==> src/rtl/ram_dump_ctrl.sv <==
`default_nettype none
// ============================================================================
// Module      : ram_dump_ctrl
// Description : Fill/dump controller around an inferred single-port RAM.
//               Streams dumped words MSB byte first to a byte UART.
//               Optional macro DUMP_CHECKSUM_EN appends an 8-bit sum byte.
// Revision    : 1.0 - initial release
// ============================================================================
module ram_dump_ctrl #(
    parameter int DATA_W = 8,
    parameter int ADDR_W = 8
) (
    input  logic              clk,
    input  logic              rst_n,
    input  logic              fill_start,
    input  logic [DATA_W-1:0] fill_seed,
    input  logic              dump_start,
    input  logic [ADDR_W-1:0] dump_addr,
    input  logic [ADDR_W-1:0] dump_len,
    input  logic              tx_done,
    output logic              send_en,
    output logic [7:0]        data_byte,
    output logic              busy,
    output logic              done
);
    localparam int DEPTH  = 1 << ADDR_W;
    localparam int NBYTES = DATA_W / 8;
    localparam int BI_W   = (NBYTES > 1) ? $clog2(NBYTES) : 1;
    localparam int CNT_W  = ADDR_W + 1;

    typedef enum logic [3:0] {
        IDLE      = 4'd0,
        FILL      = 4'd1,
        RD_REQ    = 4'd2,
        RD_WAIT   = 4'd3,
        SEND      = 4'd4,
        WAIT_TX   = 4'd5,
        NEXT      = 4'd6,
        FIN       = 4'd7
`ifdef DUMP_CHECKSUM_EN
        ,
        CSUM_SEND = 4'd8,
        CSUM_WAIT = 4'd9
`endif
    } state_t;

    state_t            state, state_nx;
    logic [ADDR_W-1:0] addr;
    logic [CNT_W-1:0]  cnt;
    logic [DATA_W-1:0] seed;
    logic [DATA_W-1:0] shreg;
    logic [DATA_W-1:0] rd_data;
    logic [DATA_W-1:0] wr_data;
    logic              wr_en;
    logic [BI_W-1:0]   byte_idx;
    logic [DATA_W-1:0] mem [DEPTH];
`ifdef DUMP_CHECKSUM_EN
    logic [7:0]        csum;
`endif

    assign wr_en   = (state == FILL);
    assign wr_data = seed + DATA_W'(addr);

    // Single shared address port; read data is valid one cycle after RD_REQ.
    always_ff @(posedge clk) begin
        if (wr_en) begin
            mem[addr] <= wr_data;
        end
        rd_data <= mem[addr];
    end

    always_ff @(posedge clk) begin
        if (!rst_n) begin
            state <= IDLE;
        end else begin
            state <= state_nx;
        end
    end

    always_comb begin
        state_nx  = state;
        send_en   = 1'b0;
        busy      = (state != IDLE);
        done      = 1'b0;
        data_byte = shreg[DATA_W-1 -: 8];
        case (state)
            IDLE: begin
                if (fill_start) begin
                    state_nx = FILL;
                end else if (dump_start) begin
                    state_nx = RD_REQ;
                end
            end
            FILL: begin
                if (&addr) begin
                    state_nx = FIN;
                end
            end
            RD_REQ:  state_nx = RD_WAIT;
            RD_WAIT: state_nx = SEND;
            SEND: begin
                send_en  = 1'b1;
                state_nx = WAIT_TX;
            end
            WAIT_TX: begin
                if (tx_done) begin
                    state_nx = (byte_idx != '0) ? SEND : NEXT;
                end
            end
            NEXT: begin
                if (cnt == CNT_W'(1)) begin
`ifdef DUMP_CHECKSUM_EN
                    state_nx = CSUM_SEND;
`else
                    state_nx = FIN;
`endif
                end else begin
                    state_nx = RD_REQ;
                end
            end
`ifdef DUMP_CHECKSUM_EN
            CSUM_SEND: begin
                send_en  = 1'b1;
                state_nx = CSUM_WAIT;
            end
            CSUM_WAIT: begin
                if (tx_done) begin
                    state_nx = FIN;
                end
            end
`endif
            FIN: begin
                done     = 1'b1;
                state_nx = IDLE;
            end
            default: state_nx = IDLE;
        endcase
    end

    always_ff @(posedge clk) begin
        if (!rst_n) begin
            addr     <= '0;
            cnt      <= '0;
            seed     <= '0;
            shreg    <= '0;
            byte_idx <= '0;
`ifdef DUMP_CHECKSUM_EN
            csum     <= '0;
`endif
        end else begin
            case (state)
                IDLE: begin
                    if (fill_start) begin
                        addr <= '0;
                        seed <= fill_seed;
                    end else if (dump_start) begin
                        addr <= dump_addr;
                        cnt  <= (dump_len == '0) ? CNT_W'(DEPTH) : {1'b0, dump_len};
`ifdef DUMP_CHECKSUM_EN
                        csum <= '0;
`endif
                    end
                end
                FILL: addr <= addr + 1'b1;
                RD_WAIT: begin
                    shreg    <= rd_data;
                    byte_idx <= BI_W'(NBYTES - 1);
                end
`ifdef DUMP_CHECKSUM_EN
                SEND: csum <= csum + shreg[DATA_W-1 -: 8];
`endif
                WAIT_TX: begin
                    if (tx_done && (byte_idx != '0)) begin
                        shreg    <= shreg << 8;
                        byte_idx <= byte_idx - 1'b1;
                    end
                end
                NEXT: begin
                    cnt  <= cnt - 1'b1;
                    addr <= addr + 1'b1;
`ifdef DUMP_CHECKSUM_EN
                    // Park the finished sum in the output byte lane.
                    if (cnt == CNT_W'(1)) begin
                        shreg <= DATA_W'(csum) << (DATA_W - 8);
                    end
`endif
                end
                default: ;
            endcase
        end
    end
endmodule
`default_nettype wire
==> config.mk <==
export PLATFORM = asap7
export DESIGN_NAME = ram_dump_ctrl
export DESIGN_NICKNAME = d
export VERILOG_FILES = /design/src/rtl/ram_dump_ctrl.sv
export SDC_FILE = /design/constraint.sdc
export NUM_CORES = 2
export LEC_CHECK = 0
export ABC_CLOCK_PERIOD_IN_PS = 918
export BUFFER_PORTS_ARGS = -buffer_cell BUFx2_ASAP7_75t_R
export CAP_MARGIN = 20
export CORE_MARGIN = 1
export CORE_UTILIZATION = 50
export CORNER = BC
export DETAILED_ROUTE_END_ITERATION = 16
export PLACE_DENSITY = 0.68
export SLEW_MARGIN = 10
export SYNTH_ARGS = -nofsm -noshare
export SYNTH_HDL_FRONTEND = slang
export SYNTH_SLANG_ARGS = --single-unit
export TNS_END_PERCENT = 10
==> constraint.sdc <==
# times in ps, capacitances in fF
create_clock -name clk -period 918 [get_ports clk]
set_clock_uncertainty 10 [all_clocks]
set_input_delay 45.9 -clock clk [delete_from_list [all_inputs] [get_ports clk]]
set_output_delay 45.9 -clock clk [all_outputs]
set_load 1 [all_outputs]
==> asap7_excerpts/config.mk <==
# Excerpt of asap7/config.mk
# A value set with ?= is a default, which the design's own settings replace.
export DONT_USE_CELLS          = *x1p*_ASAP7* *xp*_ASAP7*
export DONT_USE_CELLS          += SDF* ICG*
export IO_PLACER_H             ?= M4
export IO_PLACER_V             ?= M5
export PLACE_DENSITY ?= 0.60
export MIN_ROUTING_LAYER       ?= M2
export MIN_CLK_ROUTING_LAYER   ?= M4
export MAX_ROUTING_LAYER       ?= M7
==> asap7_excerpts/tech.lef <==
# Excerpt of asap7/lef/asap7_tech_1x_201209.lef
LAYER M2
  TYPE ROUTING ;
  DIRECTION HORIZONTAL ;
  WIDTH 0.018 ;
  PITCH 0.045 0.036 ;
END M2
LAYER M3
  TYPE ROUTING ;
  DIRECTION VERTICAL ;
  PITCH 0.036 ;
  WIDTH 0.018 ;
END M3
LAYER M4
  TYPE ROUTING ;
  DIRECTION HORIZONTAL ;
  PITCH 0.048 ;
  WIDTH 0.024 ;
END M4
LAYER M5
  TYPE ROUTING ;
  DIRECTION VERTICAL ;
  PITCH 0.048 ;
  WIDTH 0.024 ;
END M5
LAYER M6
  TYPE ROUTING ;
  DIRECTION HORIZONTAL ;
  PITCH 0.064 ;
  WIDTH 0.032 ;
END M6
LAYER M7
  TYPE ROUTING ;
  DIRECTION VERTICAL ;
  PITCH 0.064 ;
  WIDTH 0.032 ;
  TYPE ROUTING ;
  DIRECTION VERTICAL ;
END M7
# Excerpt of asap7/lef/asap7sc7p5t_28_R_1x_220121a.lef
SITE asap7sc7p5t
  CLASS CORE ;
  SIZE 0.054 BY 0.270 ;
END asap7sc7p5t
==> asap7_excerpts/setRC.tcl <==
# Excerpt of asap7/setRC.tcl
# Resistance in kohm and capacitance in fF, per um of wire. Final timing uses extracted values instead.
set_layer_rc -layer M2 -resistance 4.62311E-02 -capacitance 1.84542E-01
set_layer_rc -layer M3 -resistance 3.63251E-02 -capacitance 1.53955E-01
set_layer_rc -layer M4 -resistance 2.03083E-02 -capacitance 1.89434E-01
set_layer_rc -layer M5 -resistance 1.93005E-02 -capacitance 1.71593E-01
set_layer_rc -layer M6 -resistance 1.18619E-02 -capacitance 1.76146E-01
set_layer_rc -layer M7 -resistance 1.25311E-02 -capacitance 1.47030E-01
set_wire_rc -signal -resistance 3.23151E-02 -capacitance 1.73323E-01
set_wire_rc -clock -resistance 5.13971E-02 -capacitance 1.44549E-01
==> asap7_excerpts/cells.lib <==
/* An excerpt, not the whole library; the values are those that the flow read. Cells: for some kinds
   of gate, the type with the most total area after synthesis. It also covers part of the worst
   setup path after synthesis. Delay tables are given for some arcs of that path, cut to the rows
   and columns near its slews and loads. Of an arc's conditions, only those that set its delay on
   the path are kept. Units and nominal conditions, the same in each file, are given once. Other
   cells, attributes and tables are omitted. */
/* asap7/lib/NLDM/asap7sc7p5t_AO_RVT_FF_nldm_211120.lib.gz */
library (asap7sc7p5t_AO_RVT_FF_nldm_211120) {
  delay_model : table_lookup;
  capacitive_load_unit (1,ff);
  leakage_power_unit : "1pW";
  time_unit : "1ps";
  voltage_unit : "1V";
  nom_temperature : 0;
  nom_voltage : 0.77;
  operating_conditions (PVT_0P77V_0C) {
    process : 1;
    temperature : 0;
    voltage : 0.77;
  }
  lu_table_template (delay_template_7x7_x1) {
    variable_1 : input_net_transition;
    variable_2 : total_output_net_capacitance;
  }
  cell (AO21x1_ASAP7_75t_R) {
    area : 0.08748;
    leakage_power () {
      value : 82.0151;
    }
    pin (Y) {
      direction : output;
      function : "(A1 * A2) + (B)";
      timing () {
        related_pin : "A1";
        timing_sense : positive_unate;
        timing_type : combinational;
        cell_rise (delay_template_7x7_x1) {
          index_1 ("10, 20, 40");
          index_2 ("0.72, 1.44");
          values ( \
            "13.1817, 15.4555", \
            "14.6324, 16.9478", \
            "16.6418, 18.9863" \
          );
        }
      }
    }
    pin (A1) {
      direction : input;
      capacitance : 0.620008;
      rise_capacitance : 0.620008;
      fall_capacitance : 0.611597;
    }
    pin (A2) {
      direction : input;
      capacitance : 0.634173;
      rise_capacitance : 0.634173;
      fall_capacitance : 0.634001;
    }
    pin (B) {
      direction : input;
      capacitance : 0.634463;
      rise_capacitance : 0.626818;
      fall_capacitance : 0.634463;
    }
  }
}
/* asap7/lib/NLDM/asap7sc7p5t_INVBUF_RVT_FF_nldm_220122.lib.gz */
library (asap7sc7p5t_INVBUF_RVT_FF_nldm_211120) {
  lu_table_template (delay_template_7x7_x1) {
    variable_1 : input_net_transition;
    variable_2 : total_output_net_capacitance;
  }
  cell (BUFx3_ASAP7_75t_R) {
    area : 0.08748;
    pin (Y) {
      direction : output;
      function : "A";
      timing () {
        related_pin : "A";
        timing_sense : positive_unate;
        timing_type : combinational;
        cell_fall (delay_template_7x7_x1) {
          index_1 ("5, 10, 20");
          index_2 ("2.88, 5.76, 11.52");
          values ( \
            "13.7857, 16.5021, 21.2998", \
            "15.4008, 18.1104, 22.91", \
            "18.4813, 21.196, 26.0084" \
          );
        }
      }
    }
    pin (A) {
      direction : input;
      capacitance : 0.693513;
      rise_capacitance : 0.693366;
      fall_capacitance : 0.693513;
    }
  }
}
/* asap7/lib/NLDM/asap7sc7p5t_OA_RVT_FF_nldm_211120.lib.gz */
library (asap7sc7p5t_OA_RVT_FF_nldm_211120) {
  cell (OA211x2_ASAP7_75t_R) {
    area : 0.11664;
    leakage_power () {
      value : 109.87;
    }
    pin (Y) {
      direction : output;
      function : "(A1 * B * C) + (A2 * B * C)";
    }
    pin (A1) {
      direction : input;
      capacitance : 0.541166;
      rise_capacitance : 0.536639;
      fall_capacitance : 0.541166;
    }
    pin (A2) {
      direction : input;
      capacitance : 0.570419;
      rise_capacitance : 0.570067;
      fall_capacitance : 0.570419;
    }
    pin (B) {
      direction : input;
      capacitance : 0.437017;
      rise_capacitance : 0.437017;
      fall_capacitance : 0.430291;
    }
    pin (C) {
      direction : input;
      capacitance : 0.447261;
      rise_capacitance : 0.447261;
      fall_capacitance : 0.439142;
    }
  }
}
/* asap7/lib/NLDM/asap7sc7p5t_SIMPLE_RVT_FF_nldm_211120.lib.gz */
library (asap7sc7p5t_SIMPLE_RVT_FF_nldm_250407) {
  lu_table_template (delay_template_7x7) {
    variable_1 : input_net_transition;
    variable_2 : total_output_net_capacitance;
  }
  cell (FAx1_ASAP7_75t_R) {
    area : 0.20412;
    pin (CON) {
      direction : output;
      function : "(!A * !B) + (!A * !CI) + (!B * !CI)";
      timing () {
        related_pin : "A";
        timing_sense : negative_unate;
        timing_type : combinational;
        when : "(!B * CI)";
        cell_fall (delay_template_7x7) {
          index_1 ("20, 40");
          index_2 ("0.72, 1.44, 2.88");
          values ( \
            "14.2631, 17.4043, 23.3177", \
            "16.9753, 20.5431, 27.0434" \
          );
        }
      }
    }
    pin (SN) {
      direction : output;
      function : "(A * B * !CI) + (A * !B * CI) + (!A * B * CI) + (!A * !B * !CI)";
    }
    pin (A) {
      direction : input;
      capacitance : 2.04328;
      rise_capacitance : 2.04328;
      fall_capacitance : 2.0414;
    }
    pin (B) {
      direction : input;
      capacitance : 2.24198;
      rise_capacitance : 2.23871;
      fall_capacitance : 2.24198;
    }
    pin (CI) {
      direction : input;
      capacitance : 1.65129;
      rise_capacitance : 1.64904;
      fall_capacitance : 1.65129;
    }
  }
  cell (NAND2x1_ASAP7_75t_R) {
    area : 0.08748;
    cell_leakage_power : 73.0228;
    leakage_power () {
      value : 73.0228;
    }
    pin (Y) {
      direction : output;
      function : "(!A) + (!B)";
    }
    pin (A) {
      direction : input;
      capacitance : 1.07898;
      rise_capacitance : 1.07898;
      fall_capacitance : 1.04531;
    }
    pin (B) {
      direction : input;
      capacitance : 1.08055;
      rise_capacitance : 1.07894;
      fall_capacitance : 1.08055;
    }
  }
  cell (XNOR2x2_ASAP7_75t_R) {
    area : 0.16038;
    pin (Y) {
      direction : output;
      function : "(A * B) + (!A * !B)";
      timing () {
        related_pin : "B";
        timing_sense : non_unate;
        timing_type : combinational;
        cell_rise (delay_template_7x7) {
          index_1 ("5, 10");
          index_2 ("1.44, 2.88");
          values ( \
            "20.2804, 22.5535", \
            "21.748, 24.0141" \
          );
        }
      }
    }
    pin (A) {
      direction : input;
      capacitance : 1.08224;
      rise_capacitance : 1.07583;
      fall_capacitance : 1.08224;
    }
    pin (B) {
      direction : input;
      capacitance : 1.01434;
      rise_capacitance : 1.01434;
      fall_capacitance : 0.918217;
    }
  }
}
/* asap7/lib/NLDM/asap7sc7p5t_SEQ_RVT_FF_nldm_220123.lib */
library (asap7sc7p5t_SEQ_RVT_FF_nldm_220123) {
  lu_table_template (delay_template_7x7) {
    variable_1 : input_net_transition;
    variable_2 : total_output_net_capacitance;
  }
  cell (DFFHQNx1_ASAP7_75t_R) {
    area : 0.2916;
    leakage_power () {
      value : 150.698;
    }
    pin (QN) {
      direction : output;
      function : "IQN";
      timing () {
        related_pin : "CLK";
        timing_sense : non_unate;
        timing_type : rising_edge;
        cell_fall (delay_template_7x7) {
          index_1 ("5, 10, 20");
          index_2 ("0.72, 1.44, 2.88");
          values ( \
            "32.221, 35.789, 41.5655", \
            "33.746, 37.3171, 43.095", \
            "36.461, 40.0331, 45.8049" \
          );
        }
      }
    }
    pin (CLK) {
      direction : input;
      capacitance : 0.52201;
      rise_capacitance : 0.517449;
      fall_capacitance : 0.52201;
    }
    pin (D) {
      direction : input;
      capacitance : 0.62135;
      rise_capacitance : 0.62135;
      fall_capacitance : 0.619256;
    }
    ff (IQN,IQNN) {
      clocked_on : "CLK";
      next_state : "!D";
    }
  }
}
# Cells and area after synthesis, for the excerpt's cell types
# synth_cell_usage
lib_cell,count,area_um2
DFFHQNx1,2093,610.319
NAND2x1,1673,146.354
AO21x1,1593,139.356
OA211x2,1046,122.005
BUFx3,58,5.074
XNOR2x2,4,0.642
FAx1,2,0.408
types not in the excerpt (31),4965,409.246
all cells,11434,1433.404

# Worst setup path after synthesis, arc by arc
# Ideal clock, no wire load.
# synth_path_start
kind,register to register
launch_clock_arrival_ps,0.0
# synth_arcs
lib_cell,arc,edge_in_out,input_transition_ps,output_load_fF,arc_delay_ps,t_out_ps
DFFHQNx1,CLK -> QN,rise -> fall,0.0,0.69,30.6,30.6
BUFx3,A -> Y,fall -> fall,12.7,6.03,19.2,49.7
INVx2,A -> Y,fall -> rise,13.3,1.27,6.6,56.4
BUFx2,A -> Y,rise -> rise,7.5,5.77,20.0,76.4
BUFx2,A -> Y,rise -> rise,20.0,4.73,22.0,98.4
BUFx2,A -> Y,rise -> rise,17.2,6.16,23.3,121.7
FAx1,A -> CON,rise -> fall,21.3,2.15,20.5,142.3
MAJx2,C -> Y,fall -> fall,31.1,1.08,24.8,167.1
MAJx2,C -> Y,fall -> fall,8.3,1.08,19.7,186.8
MAJx2,C -> Y,fall -> fall,8.9,1.08,19.9,206.7
MAJx2,C -> Y,fall -> fall,8.5,0.92,19.5,226.2
XNOR2x2,B -> Y,fall -> rise,7.9,2.31,22.5,248.7
BUFx2,A -> Y,rise -> rise,11.4,6.06,21.6,270.3
BUFx2,A -> Y,rise -> rise,20.9,6.20,24.3,294.5
AO21x1,A1 -> Y,rise -> rise,21.5,0.62,14.5,309.0
# synth_path_end
t_arrival_ps,309.0
required_ps,892.8
path_slack_ps,583.8

==> metrics <==
outcome=finished, violations left; failing checks=max-slew violations; post-DR vias/cell=8.62; Clock Tree Buf Depth=3; number of max-slew violations in the final report=36; Worst Path Max Fanout=107; Ys Warns=1; CP Launch Type=flip-flop; max-cap viol count=0; Slew HR=-7.05%; Area growth syn-to-layout=2.41%; critical path class=reg -> reg; minimum clock period=604 ps; Post-DP Area=1390 um2; Post-Syn Instances=11434; IO Pins=40; Required @ worst endpoint=994 ps; Primary FF master, synth=DFFHQNx1; post-synth top area cell=DFFHQNx1; Die Height=55.5 um; total number of H-tree levels=3; global-route wire length before repair=49.9 mm; final hold vios=0; Die X=55.5 um; post-synth net total=11465; Starting Density=50.1%; Num CTS Buffers=106; initial drt markers=2933; Core Rows=198; post-CTS sizing=0; clk root buf=BUFx16f; sequential area share after synthesis=42.6%; Congestion Overflow GR=0; Final Net Count=10888; worst IR drop on VDD=4.80 mV; average routed wire per standard cell=2.94 um; CTS tree=done; Yosys cell types=38; number of routed nets with antenna violations=0; Max Clk Rate=1650 MHz; CP endpoint kind=flip-flop; Pre-Repair DR Iteration Count=5; Fin Setup TNS=0 ps; ys async rst share=0%; unrepaired setup endpoints after global routing=false; die area=3080 um2; final setup vio count=0; GRT Total Usage=12.6%; Final Cell Area=1470 um2; worst hold path type=in -> reg; clk slew on worst S/H paths=16 ps; # diodes=0; largest net degree at the start of global routing=141; Pwr Density=7880 nW/um2; Critical Path AT=680 ps; vias in the first global route=86066; Leak=1040 nW; most common cell after layout, fill and taps aside=DFFHQNx1; most frequent cells in the layout=DFFHQNx1 (2091), NAND2x1 (1670), AO21x1 (1593); PnR worst setup slack=314 ps; Mapped Area=1430 um2; core footprint=2860 um2; DRC Markers=0; Yosys top cell area share=42.6%; GPL Wtd Cong=0.579; Sink Count=2093; Avg Inst Size Synth=0.125 um2; IO buf count=39; worst r2r path cells=10; clock latency on the worst-skew pair=93 ps; number of synthesized register bits=2093; via count=99455; share of cells above drive strength 1=29.0%; hold depth=7; final WL=34.0 mm; Final period util=65.8%; Fillers=13860; Detailed Place HPWL=20.2 mm; top area cells in the synthesized netlist=DFFHQNx1 (43%), NAND2x1 (10%), AO21x1 (9.7%); worst slew pin tran=343 ps; Place WS=398 ps
[cells in the mapped netlist, types with 5 or more instances]
library cell	instances
AND2x2	577
AND3x1	358
AND4x1	38
AO21x1	1593
AO32x1	8
AOI21x1	132
BUFx2	864
BUFx3	58
BUFx4f	28
DFFHQNx1	2093
INVx1	1054
MAJx2	11
NAND2x1	1673
NAND2x2	10
NOR2x1	812
OA211x2	1046
OA21x2	655
OA22x2	8
OA33x2	256
OAI22x1	8
OR2x2	109
OR3x1	5
XOR2x2	8
[flip-flops by register name (all words and copies together) (netlist names)]
name	cells
mem	2048
seed	8
byte_idx	1
rd_data	8
cnt	9
data_byte	8
addr	8
state	3
[stage by stage]
step                cells  hold slack (ps)  power [W]  util (%)
floorplan           11434             26.5    0.00784         -
detailed placement  11227             27.5    0.00831      48.8
global placement    11226             27.3    0.00830      48.7
CTS                 11539            0.884     0.0115      51.3
finish              11542             20.0     0.0116      51.3
global route        11542             15.1     0.0118      51.3
[final timing paths]
path / start / slack (ps) / endpoint
max: addr[0] / 314 / rd_data[7]
max reg2reg: addr[0] / 314 / rd_data[7]
min reg2reg: mem[182][1] / 27 / mem[182][1]
min: dump_len[7] / 20 / cnt[8]
[layer usage]
| metal | wire, um | track usage, % | up-vias |
|---|---|---|---|
| M7 | 0 | 0 | - |
| M4 | 3630 | 2.32 | 430 |
| M3 | 16900 | 26.6 | 6368 |
| M5 | 600 | 1.52 | 4 |
| M6 | 6 | 0 | 0 |
| M1 | - | - | 37257 |
| M2 | 12900 | 30.9 | 55396 |
[timing repair]
action | in CTS | in global routing
setup buffers | 0 | 0
hold buffers | 115 | 0
hold endpoints to repair | 37 | 0
[power by group]
group	switching, W	internal, W	total [W]
registers	0.000166	0.00373	0.00390
logic	0.00248	0.00192	0.00440
clock network	0.00127	0.00201	0.00327
total	0.00391	0.00766	0.0116
[cell type report]
cell class                 instances  area, um2  area share, %
inverter                        1055       46.2           3.15
timing repair buffer             268       24.6           1.67
multi-input combinational       7333        706           48.1
clock buffer                     172       61.1           4.16
sequential                      2093        610           41.6
tap                              596       17.4           1.18
clock inverter                    25       2.61          0.178
[cell families (layout without fill, tap and decap cells)]
kind of cell | Yosys count | after routing | share of synthesized area [%]
AO/OA/AOI/OAI | 3715 | 3715 | 26.9
XOR/XNOR | 13 | 13 | 0.146
adder cells (fa/ha/maj) | 13 | 13 | 0.129
buffers and inverters | 2008 | 1520 | 8.23
flip-flops | 2093 | 2093 | 42.6
AND/OR/NAND/NOR | 3592 | 3592 | 22.0
[worst max-delay path, cell delays in order, from the launching register on]
cell and delay, ps:
DFFHQNx3 86, BUFx16f 36, BUFx6f 29, BUFx16f 34, BUFx6f 49, OA211x2 66
OA33x2 30, AO21x1 22, AND4x1 17, OR2x2 18, OA211x2 26
Note: power is estimated with default switching activity, not from simulation.
